$ cat src/rtl/mux_4_rr_arbiter.sv
// Four-way round-robin arbiter that owns a shared 4:1 data mux.
// A winner keeps the mux for up to BURST_LEN accepted beats, or until it drops
// valid, after which priority rotates to the requester after the winner.
module mux_4_rr_arbiter #(
  parameter int WIDTH     = 8,
  parameter int BURST_LEN = 4
) (
  input  logic               clk,
  input  logic               rst_n,
  input  logic [3:0]         i_in_valid,
  input  logic [4*WIDTH-1:0] i_in_data,
  output logic [3:0]         o_in_ready,
  output logic               o_out_valid,
  output logic [WIDTH-1:0]   o_out_data,
  input  logic               i_out_ready,
  output logic [1:0]         o_sel,
  output logic [3:0]         o_grant,
  output logic               o_busy
);

  localparam int CNT_W = (BURST_LEN > 1) ? $clog2(BURST_LEN) : 1;
  localparam logic [CNT_W-1:0] LAST_BEAT = CNT_W'(BURST_LEN - 1);

  typedef enum logic {
    ST_IDLE  = 1'b0,
    ST_GRANT = 1'b1
  } state_t;

  state_t           r_state;
  state_t           w_stateNext;
  logic [1:0]       r_ptr;
  logic [1:0]       w_ptrNext;
  logic [1:0]       r_sel;
  logic [1:0]       w_selNext;
  logic [CNT_W-1:0] r_beatCnt;
  logic [CNT_W-1:0] w_beatCntNext;

  logic [7:0]       w_validDbl;
  logic [3:0]       w_validRot;
  logic [1:0]       w_offset;
  logic [1:0]       w_winner;
  logic             w_selValid;
  logic             w_accept;
  logic             w_lastBeat;

  assign o_sel = r_sel;

  // Rotate the requests so bit 0 is the pointer position, then take the lowest set bit.
  always_comb begin
    w_validDbl = {i_in_valid, i_in_valid} >> r_ptr;
    w_validRot = w_validDbl[3:0];
    w_offset   = 2'd3;
    if (w_validRot[2]) w_offset = 2'd2;
    if (w_validRot[1]) w_offset = 2'd1;
    if (w_validRot[0]) w_offset = 2'd0;
    w_winner   = r_ptr + w_offset;
  end

  // Datapath and handshake steering: only the granted requester sees out_ready.
  always_comb begin
    w_selValid  = i_in_valid[r_sel];
    o_busy      = (r_state == ST_GRANT);
    o_out_data  = i_in_data[r_sel*WIDTH +: WIDTH];
    o_grant     = 4'b0000;
    o_in_ready  = 4'b0000;
    o_out_valid = 1'b0;
    if (r_state == ST_GRANT) begin
      o_grant[r_sel]    = 1'b1;
      o_out_valid       = w_selValid;
      o_in_ready[r_sel] = i_out_ready;
    end
    w_accept   = o_out_valid && i_out_ready;
    w_lastBeat = (r_beatCnt == LAST_BEAT);
  end

  // Next-state logic: grant on any request, release on exhausted burst or dropped valid.
  always_comb begin
    w_stateNext   = r_state;
    w_ptrNext     = r_ptr;
    w_selNext     = r_sel;
    w_beatCntNext = r_beatCnt;
    case (r_state)
      ST_IDLE: begin
        if (|i_in_valid) begin
          w_selNext     = w_winner;
          w_beatCntNext = '0;
          w_stateNext   = ST_GRANT;
        end
      end
      ST_GRANT: begin
        if (!w_selValid || (w_accept && w_lastBeat)) begin
          w_ptrNext   = r_sel + 2'd1;
          w_stateNext = ST_IDLE;
        end else if (w_accept) begin
          w_beatCntNext = r_beatCnt + CNT_W'(1);
        end
      end
      default: begin
        w_stateNext = ST_IDLE;
      end
    endcase
  end

  // State registers; reset drops any beat in flight and restarts priority at requester a.
  always_ff @(posedge clk or negedge rst_n) begin
    if (!rst_n) begin
      r_state   <= ST_IDLE;
      r_ptr     <= 2'd0;
      r_sel     <= 2'd0;
      r_beatCnt <= '0;
    end else begin
      r_state   <= w_stateNext;
      r_ptr     <= w_ptrNext;
      r_sel     <= w_selNext;
      r_beatCnt <= w_beatCntNext;
    end
  end

endmodule

$ cat config.mk
export PLATFORM = asap7
export DESIGN_NAME = mux_4_rr_arbiter
export DESIGN_NICKNAME = d
export VERILOG_FILES = /design/src/rtl/mux_4_rr_arbiter.sv
export SDC_FILE = /design/constraint.sdc
export NUM_CORES = 1
export LEC_CHECK = 0
export BUFFER_PORTS_ARGS = -buffer_cell BUFx2_ASAP7_75t_R
export CORE_ASPECT_RATIO = 1.75
export CORE_UTILIZATION = 40
export CORNER = TC
export CTS_CLUSTER_DIAMETER = 25
export DETAILED_ROUTE_END_ITERATION = 16
export GPL_TIMING_DRIVEN = 0
export PLACE_DENSITY_LB_ADDON = 0.3
export SLEW_MARGIN = 40
export SYNTH_ARGS = -nofsm -noshare
export SYNTH_HDL_FRONTEND = slang
export SYNTH_SLANG_ARGS = --single-unit
export TNS_END_PERCENT = 30
$ cat constraint.sdc
# times in ps, capacitances in fF
create_clock -name clk -period 293 [get_ports clk]
set_input_delay 43.95 -clock clk [delete_from_list [all_inputs] [get_ports clk]]
set_output_delay 43.95 -clock clk [all_outputs]
set_load 2 [all_outputs]
# After elaboration in Yosys (flattened, before gate mapping)
# Index checks and enable logic that the tools add are counted.
[word_totals]
reg_bits = 7
in_bits = 39
output_inout_bits = 20
wordCells = 43
[classes]
add_sub_neg = 3
magnitude_cmp = 2
n_eq_ne = 4
shifts = 2
muxes = 17
n_bitwise = 2
reduce_logical = 9
[ops]
columns = ["operator", "n"]
rows = [
  ["variable part select 32 x 6 -> 8 bit", 1],
  ["two-way mux 2 bit", 5],
  ["two-way mux 4 bit", 2],
  ["right shift 8 x 2 -> 3 bit", 1],
  ["two-way mux 1 bit", 6],
  ["adder 2 x 1 -> 2 bit, second input constant", 2],
  ["AND 4 bit", 1],
  ["!= test 2 bit, second input constant", 2],
  ["case mux 2 bit (2 select lines)", 1],
  ["AND reduction 2 bit", 2],
  ["OR reduction 4 bit", 1],
  ["logical AND 1 bit", 3],
  ["< comparator 2 x 3 -> 1 bit, second input constant", 1],
  ["AND reduction 3 bit", 1],
  ["adder 2 bit", 1],
  ["binary-select mux 1 bit (select 2 bit)", 1],
  ["demux 1 bit (select 2 bit)", 1],
  ["== test 2 bit, second input constant", 1],
  ["greater-or-equal comparator 2 x 1 -> 1 bit, second input constant", 1],
  ["!= test 2 x 1 -> 1 bit, second input constant", 1],
  ["case mux 1 bit (2 select lines)", 1],
  ["zero test 1 bit", 1],
  ["logical OR 1 bit", 1],
  ["inverter 1 bit", 1],
]

# Depth between registers and ports, before layout
[depth]
depth_word = 8
ltp_mapped = 6
mapped_depth_nobuf = 5

# Least setup slack after synthesis
# Ideal clock, no wire load.
[synth_timing]
path_kind = "reg2out"
startpoint = "register r_sel[1] (netlist: o_sel[1])"
endpoint = "output o_in_ready[2]"
arrival_ps = 202.7
t_required_ps = 249.0
setup_slack_ps = 46.4
stages_incl_launch_ff = 6
n_path_buf = 2
cell_sequence = "DFFASRHQNx1 > BUFx6f > INVx1 > BUFx4f > AND3x1 > AND2x2"
[synth_between]
elab_chain_len = 6
word_cells_on_any_way = 7
classes_between = "order compare (2); mux (3); bitwise (1); reduce/logical (1)"
[synth_lines]
columns = ["element", "line", "source"]
rows = [
  ["start, declared", "33", "logic [1:0] r_sel;"],
  ["start signal, assigned", "114", "r_sel <= w_selNext;"],
  ["< comparator 2 x 3 -> 1 bit (not written as such) or greater-or-equal comparator 2 x 1 -> 1 bit (tied branches)", "70", "o_in_ready[r_sel] = i_out_ready;"],
  ["logical AND 1 bit (not written as such)", "70", ""],
  ["two-way mux 1 bit (not written as such)", "70", ""],
  ["demux 1 bit (select 2 bit) *", "70", ""],
  ["AND 4 bit (no line) *", "n/a", ""],
  ["two-way mux 4 bit *", "67", "if (r_state == ST_GRANT) begin"],
  ["end, declared", "12", "output logic [3:0] o_in_ready,"],
]
# Mark *: on every way between the ends. The rest lies on a longest branch, timed or not.

# Final worst setup path
[layout_timing]
startpoint = "register r_sel[1] (netlist: o_sel[1])"
endpoint = "output o_out_valid"
[layout_between]
elab_chain_len = 3
[layout_lines]
columns = ["element", "line", "source"]
rows = [
  ["binary-select mux 1 bit (select 2 bit)", "61", "w_selValid = i_in_valid[r_sel];"],
  ["two-way mux 1 bit (not written as such)", "61", ""],
  ["two-way mux 1 bit", "67", ""],
  ["end, declared", "13", "output logic o_out_valid,"],
]
# Every way passes these cells. The select of a mux whose other input is x is not followed.

==> impl_metrics.ini <==
[power_and_ir_drop]
total_power_mw = 0.499
total_leakage_power_nw = 16.8
ir_drop_uv = 7650
cellPowerDensity_nw_per_um2 = 24000

[worst_setup_path]
critPathCaptureType = output pin
critical_path.reg2reg.startpoint = o_sel[1]$_DFFE_PN0P_
data_required_time_at_the_worst_endpoint_ps = 249
critPathArrivalTime_ps = 248
crit_end = o_out_valid
timing.reg2reg.setup_slack_ps = 35
worstSetupPathType = reg2out
timing.critical_path.from = o_sel[1]$_DFFE_PN0P_
timing.rr.end = r_beatCnt[1]$_DFFE_PN0P_
start_kind = flop
path_max_fanout = 5
ff2ff_path_depth = 7

[detailed_routing]
drc = 0
detail-route-antenna-nets = 0
routed_wl_um = 389
vias = 1412
drt_pre_antenna_iters = 2
first_iter_violations = 20
wire_per_inst_um = 1.53
avgViaCountPerCell = 5.56

[global_route]
grt_overflow = 0
grt.total_usage_pct = 7.59
grt_start_max_net_pins = 11
grt_pass1_vias = 1345
grt_first_pass_wirelength_um = 592

[clock_tree]
clock-root-buffer = BUFx2
postCtsHoldBufs = 0
cts_buffers = 3
tritoncts = done
clkTransAtPathRegs_ps = 15
cts-htree-levels = 1
clkSinkCount = 7
ctsLongestPathBuffers = 2
clk-insertion-delay-late_ps = 37

[placed_design]
gpl.final_weighted_congestion = 0.521
dp_worst_setup_slack_ps = 26.9
dpl_hpwl_um = 321
buffer_ports.inserted = 58

[timing]
final.min_clock_period_ps = 292
final-max-slew-violation-count = 0
unrepaired_setup_endpoints_after_global_routing = yes
tightestPinTransition_ps = 58.4
worst_slack_ps = 1.11
finalSetupViolCount = 0
timing.slew.headroom_pct = 81.8
final.hold.worst_slack_ps = 0.709
final-hold-violation-count = 0
finClkSkew_ps = 1.81
ratio_of_final_minimum_period_to_clock_period_pct = 99.6
timing.fmax_mhz = 3430

[layout]
drive_gt1_share_pct = 63.6
nets_finish = 238
num_antenna_cells = 0
layout.filler_cells = 217
finish.utilization_pct = 63.8
synthToLayoutAreaGrowth_pct = 54.4

[run]
cap_viol_max_count = 0

[logic_synthesis]
synth.top_cells.by_area = DFFASRHQNx1, AO21x1, AND2x2
ys_types = 24
ff_latch_count_synth = 7
yosysTopAreaCellShare_pct = 19.7
synth_async_sr_flop_share_pct = 100
synth_seq_area_share_pct = 19.7
synth-main-ff-cell = DFFASRHQNx1
ys.warnings.count = 1
netlist.top_cell.by_area = DFFASRHQNx1
synth_area_per_cell_sq_um = 0.107
syn_inst = 126
synth.cell_area_sq_um = 13.5

[floorplan]
num_rows = 28
dieHeight_um = 9.68
die_area_sq_um = 61.9
dieWidth_um = 6.39
initial_utilization_pct = 41.3
area_of_the_core_sq_um = 32.7
i_o_pin_count = 59

[min_path]
hold_path.class = in2async

[run_status]
result_of_the_run = finished clean
[how the worst min path moves through the flow]
stage / slack, ps / endpoint / startpoint / depth (start not counted)
2_1_floorplan: 23 / o_busy$_DFF_PN0_ / rst_n / 0
3_3_place_gp: 43 / o_busy$_DFF_PN0_ / rst_n / 1
3_5_place_dp: 43 / o_busy$_DFF_PN0_ / rst_n / 1
4_1_cts: 1 / o_busy$_DFF_PN0_ / rst_n / 1
5_1_grt: 0.8 / r_beatCnt[1]$_DFFE_PN0P_ / rst_n / 1
6_report: 0.7 / o_busy$_DFF_PN0_ / rst_n / 1
[critical path, stage by stage, from the launching register on]
cell and delay [ps]:
DFFASRHQNx1 59, BUFx6f 24, BUFx6f 18, NAND2x1 7, OA211x2 40, OR2x2 27
NOR2x1 12, BUFx3 20
[cell type report]
class                           instances  area [sq um]  area share [%]
Buffer                                  8          1.02            4.90
Tie cell                                7         0.306            1.47
Timing Repair Buffer                   62          4.91            23.6
Tap cell                               56          1.63            7.83
Sequential cell                         7          2.65            12.7
Multi-Input combinational cell        100          9.54            45.7
Inverter                               10         0.496            2.38
Clock buffer                            4         0.292            1.40
[synth_stat cells (3+ instances only)]
master / count
NOR2x1: 5
OR4x1: 3
BUFx2: 4
OR2x2: 10
OR3x1: 5
OAI21x1: 3
AND2x2: 21
OA211x2: 5
AND3x1: 5
AO21x1: 23
DFFASRHQNx1: 7
NAND2x1: 4
INVx1: 8
OA21x2: 11
[flip-flops by register name (all words and copies together) (netlist names)]
name	flops
o_sel	2
r_ptr	2
r_beatCnt	2
o_busy	1
[kinds of logic (layout without fill, tap and decap cells)]
family	Yosys count	in the layout	share of synthesized area (%)
simple gates	54	54	35.5
compound gates	45	45	33.9
flops	7	7	19.7
other cells	1	7	0.324
buf+inv	18	84	9.40
xor+xnor	1	1	1.19
[per-layer routing]
layer	vias to the layer above	global-route usage, %	routed length (um)
M5	0	3.01	17
M6	0	0	0
M3	100	16.3	192
M2	723	15.2	145
M1	567	-	-
M4	22	2.08	34
M7	-	0	0
[placed cells by master (no fill, tap or decap)]
cell | synthesis | layout
AND2x2 | 21 | 21
INVx3 | 1 | 1
OR3x1 | 5 | 5
BUFx2 | 4 | 57
XNOR2x2 | 1 | 1
AO21x1 | 23 | 23
OAI22x1 | 2 | 2
NAND2x1 | 4 | 4
BUFx12f | 0 | 1
BUFx3 | 1 | 9
OA31x2 | 1 | 1
OA211x2 | 5 | 5
OR5x1 | 1 | 1
AND3x1 | 5 | 5
INVx1 | 8 | 7
OAI21x1 | 3 | 3
NOR2x1 | 5 | 5
INVx2 | 1 | 2
OA21x2 | 11 | 11
OR4x1 | 3 | 3
BUFx6f | 2 | 7
DFFASRHQNx1 | 7 | 7
OR2x2 | 10 | 10
TIEHIx1 | 1 | 7
[power breakdown]
part / internal, mW / leakage [nW] / total [mW] / switching, mW
sequential: 0.0501 / 1.21 / 0.0641 / 0.0141
clock: 0.0137 / 0.273 / 0.0241 / 0.0104
combinational: 0.231 / 15.3 / 0.411 / 0.180
total: 0.295 / 16.8 / 0.499 / 0.204
[metrics by stage]
stage | setup TNS [ps] | std cells | cell area, sq um
final | 0 | 254 | 20.8
after global routing | -12.8 | 254 | 20.8
after CTS | -5.18 | 251 | 20.1
after detailed placement | 0 | 246 | 19.6
after global placement | 0 | 246 | 19.6
after floorplan | 0 | 132 | 13.8
[repair_timing]
action                                  in CTS  in global routing
endpoints found under the setup margin       9                 10
setup buffers                                1                  3
gates resized for setup                      5                 14
pin swaps                                    0                  3
(Power assumes the default switching activity.)
